--- config.mk ---
export PLATFORM = ihp-sg13g2
export DESIGN_NAME = hazard_unit
export DESIGN_NICKNAME = d
export VERILOG_FILES = /design/src/rtl/hazard_unit_pkg.sv /design/src/rtl/hazard_slot_cmp.sv /design/src/rtl/hazard_unit.sv
export SDC_FILE = /design/constraint.sdc
export NUM_CORES = 1
export LEC_CHECK = 0
export BUFFER_PORTS_ARGS = -buffer_cell sg13g2_buf_4
export CELL_PAD_IN_SITES_DETAIL_PLACEMENT = 0
export CELL_PAD_IN_SITES_GLOBAL_PLACEMENT = 2
export CORE_AREA = 18 18 158 161
export DETAILED_ROUTE_END_ITERATION = 8
export DIE_AREA = 0 0 176 179
export HOLD_SLACK_MARGIN = 0.08
export PLACE_DENSITY = 0.58
export SLEW_MARGIN = 20
export SYNTH_ARGS = -nofsm -noshare
export SYNTH_HDL_FRONTEND = slang
export SYNTH_SLANG_ARGS = --single-unit
--- constraint.sdc ---
create_clock -name clk -period 3.4 [get_ports clk]
set_input_delay 0.17 -clock clk [delete_from_list [all_inputs] [get_ports clk]]
set_output_delay 0.17 -clock clk [all_outputs]
set_load 0.01 [all_outputs]
--- src/rtl/hazard_unit_pkg.sv ---
`default_nettype none
// ============================================================================
// Module   : hazard_unit_pkg
// Brief    : Shared CPU definitions for hazard detection: register index
//            width, scoreboard slot layout and forward-select encodings.
// Revision : 1.0 - initial release
// ============================================================================
package hazard_unit_pkg;

    localparam int REG_IDX_W  = 5;
    localparam int FWD_SEL_RF = 0;

    typedef logic [REG_IDX_W-1:0] reg_idx_t;

    typedef struct packed {
        logic     valid;
        reg_idx_t rd;
        logic     reg_write;
        logic     is_load;
    } slot_t;

    localparam slot_t SLOT_BUBBLE = '0;

endpackage
`default_nettype wire

--- src/rtl/hazard_slot_cmp.sv ---
`default_nettype none
// ============================================================================
// Module   : hazard_slot_cmp
// Brief    : Compares one scoreboard slot against one ID source operand and
//            reports whether it is the producer and whether its data is ready.
// Revision : 1.0 - initial release
// ============================================================================
module hazard_slot_cmp
    import hazard_unit_pkg::*;
#(
    parameter int SLOT_IDX = 1,
    parameter int LOAD_LAT = 1
) (
    input  logic                 i_slot_valid,
    input  logic [REG_IDX_W-1:0] i_slot_rd,
    input  logic                 i_slot_reg_write,
    input  logic                 i_slot_is_load,
    input  logic                 i_src_use,
    input  logic [REG_IDX_W-1:0] i_src_idx,
    output logic                 o_match,
    output logic                 o_ready
);

    // Load data exists only once the load has travelled past its latency.
    localparam logic C_PAST_LOAD_LAT = (SLOT_IDX > LOAD_LAT);

    assign o_match = i_src_use && (i_src_idx != '0) && i_slot_valid &&
                     i_slot_reg_write && (i_slot_rd == i_src_idx);
    assign o_ready = !i_slot_is_load || C_PAST_LOAD_LAT;

endmodule
`default_nettype wire

--- src/rtl/hazard_unit.sv ---
`default_nettype none
// ============================================================================
// Module   : hazard_unit
// Brief    : Scoreboard-based stall / forwarding control for an in-order
//            pipeline with DEPTH in-flight slots behind ID.
// Revision : 1.0 - initial release
// ============================================================================
module hazard_unit
    import hazard_unit_pkg::*;
#(
    parameter int DEPTH    = 3,
    parameter int LOAD_LAT = 1,
    parameter int FWD_EN   = 1
) (
    input  logic                         clk,
    input  logic                         reset,
    input  logic                         id_valid,
    input  logic [REG_IDX_W-1:0]         id_rs1,
    input  logic [REG_IDX_W-1:0]         id_rs2,
    input  logic                         id_use_rs1,
    input  logic                         id_use_rs2,
    input  logic [REG_IDX_W-1:0]         id_rd,
    input  logic                         id_reg_write,
    input  logic                         id_is_load,
    input  logic                         flush,
    output logic                         stall,
    output logic [$clog2(DEPTH+1)-1:0]   fwd_sel_rs1,
    output logic [$clog2(DEPTH+1)-1:0]   fwd_sel_rs2,
    output logic [31:0]                  stall_cycles
);

    localparam int   FWD_W    = $clog2(DEPTH+1);
    localparam logic C_FWD_ON = (FWD_EN != 0);

    // Index 0 is slot 1 (EX), index DEPTH-1 is slot DEPTH (WB).
    slot_t       slot_q [DEPTH];
    slot_t       slot_d [DEPTH];
    logic [31:0] stall_cycles_q;
    logic [31:0] stall_cycles_d;

    logic [DEPTH-1:0] w_match_rs1;
    logic [DEPTH-1:0] w_ready_rs1;
    logic [DEPTH-1:0] w_match_rs2;
    logic [DEPTH-1:0] w_ready_rs2;

    logic             w_hit_rs1;
    logic             w_hit_rs2;
    logic             w_rdy_rs1;
    logic             w_rdy_rs2;
    logic [FWD_W-1:0] w_slot_rs1;
    logic [FWD_W-1:0] w_slot_rs2;
    logic             w_haz_rs1;
    logic             w_haz_rs2;
    logic             w_stall;

    generate
        for (genvar k = 0; k < DEPTH; k++) begin : g_slot
            hazard_slot_cmp #(
                .SLOT_IDX (k + 1),
                .LOAD_LAT (LOAD_LAT)
            ) u_cmp_rs1 (
                .i_slot_valid     (slot_q[k].valid),
                .i_slot_rd        (slot_q[k].rd),
                .i_slot_reg_write (slot_q[k].reg_write),
                .i_slot_is_load   (slot_q[k].is_load),
                .i_src_use        (id_use_rs1),
                .i_src_idx        (id_rs1),
                .o_match          (w_match_rs1[k]),
                .o_ready          (w_ready_rs1[k])
            );

            hazard_slot_cmp #(
                .SLOT_IDX (k + 1),
                .LOAD_LAT (LOAD_LAT)
            ) u_cmp_rs2 (
                .i_slot_valid     (slot_q[k].valid),
                .i_slot_rd        (slot_q[k].rd),
                .i_slot_reg_write (slot_q[k].reg_write),
                .i_slot_is_load   (slot_q[k].is_load),
                .i_src_use        (id_use_rs2),
                .i_src_idx        (id_rs2),
                .o_match          (w_match_rs2[k]),
                .o_ready          (w_ready_rs2[k])
            );
        end
    endgenerate

    // Priority encode: scan oldest to youngest so the youngest match wins.
    always_comb begin
        w_hit_rs1  = 1'b0;
        w_rdy_rs1  = 1'b1;
        w_slot_rs1 = FWD_W'(FWD_SEL_RF);
        w_hit_rs2  = 1'b0;
        w_rdy_rs2  = 1'b1;
        w_slot_rs2 = FWD_W'(FWD_SEL_RF);
        for (int k = DEPTH - 1; k >= 0; k--) begin
            if (w_match_rs1[k]) begin
                w_hit_rs1  = 1'b1;
                w_rdy_rs1  = w_ready_rs1[k];
                w_slot_rs1 = FWD_W'(k + 1);
            end
            if (w_match_rs2[k]) begin
                w_hit_rs2  = 1'b1;
                w_rdy_rs2  = w_ready_rs2[k];
                w_slot_rs2 = FWD_W'(k + 1);
            end
        end
    end

    // Without forwarding only the WB slot (register-file write-through) is safe.
    always_comb begin
        if (C_FWD_ON) begin
            w_haz_rs1 = w_hit_rs1 && !w_rdy_rs1;
            w_haz_rs2 = w_hit_rs2 && !w_rdy_rs2;
        end else begin
            w_haz_rs1 = w_hit_rs1 && (w_slot_rs1 < FWD_W'(DEPTH));
            w_haz_rs2 = w_hit_rs2 && (w_slot_rs2 < FWD_W'(DEPTH));
        end
        w_stall = !reset && id_valid && !flush && (w_haz_rs1 || w_haz_rs2);
    end

    always_comb begin
        slot_d[0] = SLOT_BUBBLE;
        if (id_valid && !w_stall && !flush) begin
            slot_d[0].valid     = 1'b1;
            slot_d[0].rd        = id_rd;
            slot_d[0].reg_write = id_reg_write;
            slot_d[0].is_load   = id_is_load;
        end
        for (int k = 1; k < DEPTH; k++) begin
            slot_d[k] = slot_q[k-1];
        end

        stall_cycles_d = stall_cycles_q;
        if (w_stall && (stall_cycles_q != 32'hFFFF_FFFF)) begin
            stall_cycles_d = stall_cycles_q + 32'd1;
        end
    end

    always_ff @(posedge clk or posedge reset) begin
        if (reset) begin
            for (int k = 0; k < DEPTH; k++) begin
                slot_q[k] <= SLOT_BUBBLE;
            end
            stall_cycles_q <= '0;
        end else begin
            for (int k = 0; k < DEPTH; k++) begin
                slot_q[k] <= slot_d[k];
            end
            stall_cycles_q <= stall_cycles_d;
        end
    end

    assign stall        = w_stall;
    assign fwd_sel_rs1  = (C_FWD_ON && w_hit_rs1 && !w_stall) ? w_slot_rs1 : FWD_W'(FWD_SEL_RF);
    assign fwd_sel_rs2  = (C_FWD_ON && w_hit_rs2 && !w_stall) ? w_slot_rs2 : FWD_W'(FWD_SEL_RF);
    assign stall_cycles = stall_cycles_q;

endmodule
`default_nettype wire

==> results.yml, run 1 <==
status:
  status: "complete, no violations"
sta:
  fmax_mhz: 516
  max_slew.worst_pin.slew_ps: 543
  slew_violations: 0
  fin_skew_ps: 3.85
  setup_viol: 0
  hold_viol: 0
  fin_crit_sh_pct: 57.0
  fin_tns_setup_ps: 0
  slew_headroom_pct: 78.4
  rsz0062_at_grt: "false"
  period_needed_ps: 1940
  drv_fanout: 0
placement:
  gp_congestion: 0.494
  port_buffers: 59
  dp_cells: 316
  placed_area_um2: 5720
  hpwl_mm: 7.68
worst_setup_path:
  worstSetupStartpointType: "flip-flop"
  crit_required_ps: 3230
  critical_path.max_fanout: 8
  arrival_ps: 1770
  cp_slowest_cell: "nor4_1"
  reg2reg_from: "stall_cycles[14]"
  worst-setup-path-type: "flip-flop to primary output"
  ff2ff_setup_slack_ps: 1520
  crit_buf_inv: 3
  r2r_cells: 7
  crit_chain: "xor2_1 -> nor4_1 -> a22oi_1 -> nor2_1 -> buf_1 -> buf_1 -> a21oi_1 -> buf_4"
  critPathCaptureType: "primary output"
  r2r-end: "stall_cycles[1]"
  crit_top_cell: "buf_1"
  critPathMaxStageDelay_ps: 320
  cp_top_family: "simple AND/OR/NAND/NOR gates"
hold_path:
  whs_endpoint: "slot_d[9]"
  min_from: "id_reg_write"
  hp-class: "input pin to flip-flop"
  hold_depth: 2
power_and_ir_drop:
  p_leak_nw: 880
  p_per_area_nw_per_um2: 214
  vdd_drop_max_uv: 2790
  power_w: 0.00127
layout:
  drive_gt1_share_pct: 23.2
  layout_commonest_cell: "buf_4"
  layout.cells.non_filler: 327
  stdcell_area_um2: 5940
  area.growth.synth_to_final_pct: 23.6
  layout_common_cells: "buf_4 (59), dfrbpq_1 (54), xor2_1 (34), xnor2_1 (22)"
  fin_util_pct: 30.4
  diodes: 0
  num-nets-final: 350
die:
  std_cell_rows: 37
  tapCellCount: 0
  die_x_um: 176
  core_area_um2: 19500
  die-area_um2: 31500
  io_pins: 60
  die_h_um: 179
  start_util_pct: 24.6
clocking:
  max-clock-path-buffers: 2
  cts_hold_buf: 0
  numClockSinks: 54
  cts_made_buffers: 9
  cts_resized: 0
  clk_latency_ps: 180
  cts_tree: "built"
  postCtsSetupBuffers: 0
  root_buffer: "buf_8"
  htreeDepth: 3
  clkTransAtPathRegs_ps: 30
synthesis:
  ys_types: 30
  syn-num-nets: 271
  synthCells: 248
  syn-cell-area_um2: 4800
  ys.flop_type: "dfrbpq_1"
  synth-seq-area-share_pct: 55.1
  synth_area_leaders: "dfrbpq_1 (55%), xor2_1 (10%), xnor2_1 (6.6%), nand4_1 (3.2%), nand3_1 (3.0%)"
  avgSynthCellArea_um2: 19.4
  yosysTopAreaCell: "dfrbpq_1"
  ys.warnings.count: 1
  ys_ff_latch: 54
  yosysTopAreaCellShare_pct: 55.1
drt:
  via_per_inst: 5.92
  routedWlPerCell_um: 29.1
  antenna_left: 0
  vias: 1936
  routed_wl_mm: 9.50
  drcViolationCount: 0
  drt_first_pass_iters: 4
  drt_iter0_drc: 93
global_routing:
  antenna_found_initial: 0
  grt_pass1_vias: 2154
  overflow: 0
  grt_max_degree: 9
  grt_use_total_pct: 4.31
  grt_pass1_wl_mm: 14.9
job:
  drv_cap: 0
==> cells in the mapped netlist (all sizes together) (4+ instances only) <==
cell type / number
nor2b: 4
a21oi: 4
nor2: 9
nand4: 14
and3: 4
nand2: 18
nor4: 14
nor3: 8
inv: 15
and2: 11
xnor2: 22
dfrbpq: 54
buf: 4
xor2: 34
nand3: 16
==> sequential cells by signal, summed over array words and instances, names as in the netlist <==
signal and flops:
slot_d 15, slot_q 7, stall_cycles 32
==> worst max-delay path by stage <==
stage                         start                to  slack [ps]  cells after the start
floorplan                     reset  stall_cycles[12]        1420                      5
global placement    stall_cycles[4]  stall_cycles[21]        1520                      7
detailed placement        id_rs2[4]  stall_cycles[30]        1470                      9
CTS                      slot_d[14]    fwd_sel_rs2[0]        1400                      8
global route             slot_d[14]    fwd_sel_rs2[0]        1180                      8
finish                   slot_d[14]    fwd_sel_rs2[0]        1460                      8
==> power breakdown <==
part | internal (W) | switching [W]
Combinational | 0.0000270 | 0.0000275
Sequential | 0.000863 | 0.00000464
Clock | 0.000197 | 0.000151
==> routing by layer <==
metal / routed length [um] / GRT usage, % / vias to the layer above
Metal1: - / - / 1051
Metal2: 4970 / 10.3 / 881
Metal3: 4510 / 7.28 / 4
Metal4: 18 / 0 / 0
Metal5: 0 / 0 / -
==> area by class of cell <==
| cell class | instances | area, um2 |
|---|---|---|
| fillers | 1301 | 13600 |
| flip-flops and latches | 54 | 2650 |
| multi-input cells | 175 | 2040 |
| repair buffers | 72 | 951 |
| clock buffers | 9 | 212 |
| inverters | 15 | 81.6 |
| clock inverters | 2 | 10.9 |
==> logic make-up (layout without fill, tap and decap cells) <==
family | count (synthesis) | after routing | synth area share [%]
xor+xnor | 56 | 56 | 16.9
buf+inv | 19 | 98 | 2.53
flops | 54 | 54 | 55.1
mux | 3 | 3 | 1.13
simple gates | 106 | 106 | 22.0
compound gates | 10 | 10 | 2.34
==> per-stage QoR <==
| step | hold WS [ps] | setup WS (ps) |
|---|---|---|
| 6_report | 140 | 1460 |
| 5_1_grt | 121 | 1180 |
| 4_1_cts | 128 | 1400 |
| 3_3_place_gp | 195 | 1520 |
| 3_5_place_dp | 195 | 1470 |
| 2_1_floorplan | 192 | 1420 |
No activity file was read; power rests on OpenSTA's default activity.
==> run 2: changes to the inputs <==
==> constraint.sdc (replaced) <==
create_clock -name clk -period 2 [get_ports clk]
set_input_delay 0.1 -clock clk [delete_from_list [all_inputs] [get_ports clk]]
set_output_delay 0.1 -clock clk [all_outputs]
set_load 0.01 [all_outputs]
==> results.yml, run 2 (synthesis gave the netlist of run 1 again) <==
global_routing:
  grt_max_degree: 9
  grt_pass1_wl_mm: 15.4
  grt_pass1_vias: 2201
  grt_use_total_pct: 4.44
  antenna_found_initial: 0
  overflow: 0
clocking:
  cts_tree: "built"
  numClockSinks: 54
  root_buffer: "buf_8"
  max-clock-path-buffers: 2
  htreeDepth: 3
  clk_latency_ps: 170
  clkTransAtPathRegs_ps: 30
  cts_made_buffers: 9
  postCtsSetupBuffers: 0
hold_path:
  hp-class: "input pin to flip-flop"
  hold_depth: 3
  min_from: "flush"
  whs_endpoint: "slot_d[15]"
drt:
  antenna_left: 0
  drt_first_pass_iters: 4
  routed_wl_mm: 9.62
  vias: 1967
  drt_iter0_drc: 63
  routedWlPerCell_um: 28.5
  via_per_inst: 5.84
  drcViolationCount: 0
power_and_ir_drop:
  p_per_area_nw_per_um2: 356
  combinationalPowerShare_pct: 4.6
  p_clk_share_pct: 27.4
  p_leak_nw: 870
  p_int_w: 0.00186
  power_frac_seq_pct: 68.0
  p_switching_w: 0.000315
  vdd_drop_max_uv: 2760
  swShare_pct: 14.5
die:
  die-area_um2: 31500
  std_cell_rows: 37
  io_pins: 60
  core_area_um2: 19500
  die_x_um: 176
  start_util_pct: 24.6
  die_h_um: 179
  tapCellCount: 0
worst_setup_path:
  r2r_cells: 7
  startpoint: "slot_d[10]"
  critPathCaptureType: "primary output"
  worstSetupStartpointType: "flip-flop"
  arrival_ps: 1600
  crit_required_ps: 1900
  r2r-end: "stall_cycles[20]"
  critical_path.max_fanout: 8
  worst-setup-path-type: "flip-flop to primary output"
  ff2ff_setup_slack_ps: 340
  reg2reg_from: "slot_d[10]"
layout:
  largest_register_ff_count: 32
  area.growth.synth_to_final_pct: 26.9
  layout_commonest_cell: "buf_4"
  diodes: 0
  layout_common_cells: "buf_4 (59), dfrbpq_1 (54), xor2_1 (34), xnor2_1 (22)"
  fin_util_pct: 31.2
  drive_gt1_share_pct: 23.4
  num-nets-final: 360
  stdcell_area_um2: 6100
sta:
  period_needed_ps: 1700
  whs_ps: 199
  hold_viol: 0
  fin_ws_ps: 304
  fmax_mhz: 589
  rsz0062_at_grt: "false"
  fin_skew_ps: 2.32
  slew_violations: 0
  fin_crit_sh_pct: 84.8
  drv_fanout: 0
  max_slew.worst_pin.slew_ps: 306
  fin_tns_setup_ps: 0
  setup_viol: 0
  slew_headroom_pct: 87.8
placement:
  hpwl_mm: 7.77
  placed_area_um2: 5760
  place_ws_ps: 248
  gp_congestion: 0.499
  port_buffers: 59
status:
  status: "complete, no violations"
job:
  drv_cap: 0
## run 2: changes by cell type in the layout (fill, tap and decap cells not counted)
cell	previous run	this run
buf_1	13	14
buf_2	0	1
buf_8	9	10
dlygate4sd3_1	0	7
nor2_1	9	8
nor2_2	0	1
## run 2: power groups by stage
stage,Combinational [W],Sequential [W],Clock [W]
after global placement,0.0000941,0.00149,0
after CTS,0.000103,0.00148,0.000616
after global routing,0.000112,0.00148,0.000655
after floorplan,0.0000446,0.00149,0
final,0.000101,0.00148,0.000594
after detailed placement,0.0000937,0.00149,0
## run 2: worst max-delay path by stage
stage,to,slack (ps),cells past startpoint
global route,fwd_sel_rs1[0],110,8
CTS,fwd_sel_rs1[0],150,8
floorplan,stall_cycles[12],90,5
global placement,stall_cycles[5],330,8
detailed placement,stall_cycles[3],250,8
finish,fwd_sel_rs1[0],300,8
## run 2: layout make-up
cell class / count / area [um2]
Sequential cell: 54 / 2650
Clock buffer: 9 / 212
Multi-Input combinational cell: 175 / 2040
Timing Repair Buffer: 82 / 1100
Inverter: 15 / 81.6
Fill cell: 1298 / 13400
Clock inverter: 2 / 10.9
## run 2: routing by layer
metal | global-route usage [%] | wire length (um)
Metal2 | 11.0 | 5130
Metal3 | 7.20 | 4430
Metal4 | 0 | 56
Metal5 | 0 | 0
## run 2: timing repair
action	in CTS	in global routing
hold buffers	7	0
setup endpoints to repair	0	3
hold endpoints to repair	7	0
resized for setup	0	1
## run 2: per-stage QoR
stage / power (W) / instances
after CTS: 0.00219 / 337
after global routing: 0.00224 / 337
after floorplan: 0.00153 / 248
after global placement: 0.00158 / 319
final: 0.00217 / 337
after detailed placement: 0.00158 / 319
## run 2: worst max-delay path, stage by stage (launching register included)
cell	delay, ps
dfrbpq_1	190
xor2_1	110
nor4_1	290
a22oi_1	230
nor2_2	200
buf_2	170
buf_8	100
a21oi_1	40
buf_4	90
==> run 3: changes to the inputs <==
--- a/config.mk
+++ b/config.mk
@@ -12,7 +12,7 @@
 export DETAILED_ROUTE_END_ITERATION = 8
 export DIE_AREA = 0 0 176 179
 export HOLD_SLACK_MARGIN = 0.08
-export PLACE_DENSITY = 0.58
+export PLACE_DENSITY = 0.6
 export SLEW_MARGIN = 20
 export SYNTH_ARGS = -nofsm -noshare
 export SYNTH_HDL_FRONTEND = slang
==> constraint.sdc (replaced) <==
create_clock -name clk -period 1.4 [get_ports clk]
set_input_delay 0.07 -clock clk [delete_from_list [all_inputs] [get_ports clk]]
set_output_delay 0.07 -clock clk [all_outputs]
set_load 0.01 [all_outputs]
==> results.yml, run 3 (synthesis gave the netlist of run 1 again) <==
status:
  status: "finished with violations"
  violations: "negative setup slack"
sta:
  fin_crit_sh_pct: 100
  max_slew.worst_pin.slew_ps: 278
  rsz0062_at_grt: "true"
  slew_violations: 0
  hold_viol: 0
  setup_viol: 1
  fin_ws_ps: -4.50
  fmax_mhz: 712
  period_needed_ps: 1400
  fin_skew_ps: 5.58
  drv_fanout: 0
  slew_headroom_pct: 88.9
worst_setup_path:
  crit_required_ps: 1460
  cp_slowest_cell: "dfrbpq_1"
  critical_path.max_fanout: 4
  r2r_cells: 8
  crit_buf_inv: 2
  r2r-end: "stall_cycles[30]"
  cp_top_family: "simple AND/OR/NAND/NOR gates"
  critPathMaxStageDelay_ps: 200
  worst-setup-path-type: "flip-flop to flip-flop"
  crit_chain: "nand3_1 -> nor4_2 -> a22oi_1 -> buf_4 -> nor2_2 -> buf_2 -> and4_1 -> mux2_1"
  ff2ff_setup_slack_ps: -5
  arrival_ps: 1460
  reg2reg_from: "slot_d[9]"
  critPathCaptureType: "flip-flop"
  worstSetupStartpointType: "flip-flop"
clocking:
  clk_latency_ps: 180
  htreeDepth: 3
  root_buffer: "buf_8"
  clkTransAtPathRegs_ps: 30
  cts_tree: "built"
  numClockSinks: 54
  max-clock-path-buffers: 2
  cts_made_buffers: 9
layout:
  layout.cells.non_filler: 393
  area.growth.synth_to_final_pct: 39.7
  drive_gt1_share_pct: 27.2
  fin_util_pct: 34.4
  largest_register_ff_count: 32
  nFillCells: 1292
  layout_common_cells: "buf_4 (61), buf_1 (58), dfrbpq_1 (52), xor2_1 (34), xnor2_1 (22)"
  num-nets-final: 416
  diodes: 0
  layout_commonest_cell: "buf_4"
global_routing:
  grt_max_degree: 9
  gr-usage-metal2_pct: 11.7
  globalRoute.busiestLayer: "Metal2"
  antenna_found_initial: 0
  grt_pass1_vias: 2396
  grt_use_total_pct: 4.59
  gr-usage-metal4_pct: 0
  overflow: 0
  use_metal3_pct: 7.23
  grt_pass1_wl_mm: 15.9
drt:
  drcViolationCount: 0
  vias: 2158
  routedWlPerCell_um: 25.8
  routed_wl_mm: 10.1
  antenna_left: 0
  drt_iter0_drc: 46
  via_per_inst: 5.49
  drt_first_pass_iters: 4
placement:
  gp_congestion: 0.486
  hpwl_mm: 8.04
  place_ws_ps: -75.3
  dp_cells: 357
  port_buffers: 59
die:
  io_pins: 60
  die_h_um: 179
  std_cell_rows: 37
  die_x_um: 176
  start_util_pct: 24.6
  die-area_um2: 31500
  core_area_um2: 19500
  tapCellCount: 0
power_and_ir_drop:
  p_per_area_nw_per_um2: 463
  p_leak_nw: 840
  vdd_drop_max_uv: 3540
job:
  drv_cap: 0
hold_path:
  hp-class: "input pin to asynchronous set/reset pin"
run 3: cell count changes in the layout (fill, tap and decap cells not counted), sizes merged:
cell  change
buf      +56
run 3: routing by layer:
| layer | routed length, um | part of all wire, % |
|---|---|---|
| Metal3 | 4500 | 44 |
| Metal4 | 27 | 0.27 |
| Metal2 | 5610 | 55 |
| Metal5 | 0 | 0 |
run 3: worst max path at each step:
stage               startpoint          endpoint  slack (ps)  depth (start not counted)
global placement    slot_d[12]  stall_cycles[12]         -50                          6
finish               slot_d[9]  stall_cycles[30]          -5                          8
CTS                 slot_d[11]  stall_cycles[12]        -0.3                          8
floorplan                reset  stall_cycles[12]           3                          5
global route         slot_d[9]  stall_cycles[10]        -110                          8
detailed placement  slot_d[14]  stall_cycles[12]         -80                          6
run 3: worst register-to-register path, stage by stage, from the launching register on:
cell and delay (ps):
dfrbpq_1 200, nand3_1 100, nor4_2 190, a22oi_1 130, buf_4 110, nor2_2 80
buf_2 130, and4_1 180, mux2_1 170
run 3: through the flow:
| stage | hold WS (ps) | area [um2] | total power (W) | setup TNS [ps] |
|---|---|---|---|---|
| final | 134 | 6710 | 0.00311 | -4.50 |
| after floorplan | 157 | 4810 | 0.00219 | 0 |
| after global routing | 131 | 6710 | 0.00322 | -2820 |
| after global placement | 195 | 6090 | 0.00227 | -181 |
| after CTS | 135 | 6550 | 0.00314 | -0.296 |
| after detailed placement | 197 | 6090 | 0.00227 | -415 |
run 3: repair_timing:
item | 4_1_cts | 5_1_grt
gates resized for setup | 8 | 17
hold endpoints to repair | 7 | 0
pin swaps | 5 | 15
setup buffers | 10 | 11
setup endpoints to repair | 24 | 36
hold buffers | 7 | 0
run 3: area by class of cell:
cell class              instances  area [um2]  area share, %
clock buffers                   9         212           3.16
clock inverters                 2        10.9          0.162
inverters                      15        83.5           1.24
multi-input cells             175        2120           31.5
flip-flops and latches         54        2650           39.5
repair buffers                138        1640           24.4
run 3: power by group:
part | internal [W] | switching [W]
Combinational | 0.0000828 | 0.0000739
Sequential | 0.00210 | 0.0000104
Clock | 0.000478 | 0.000368
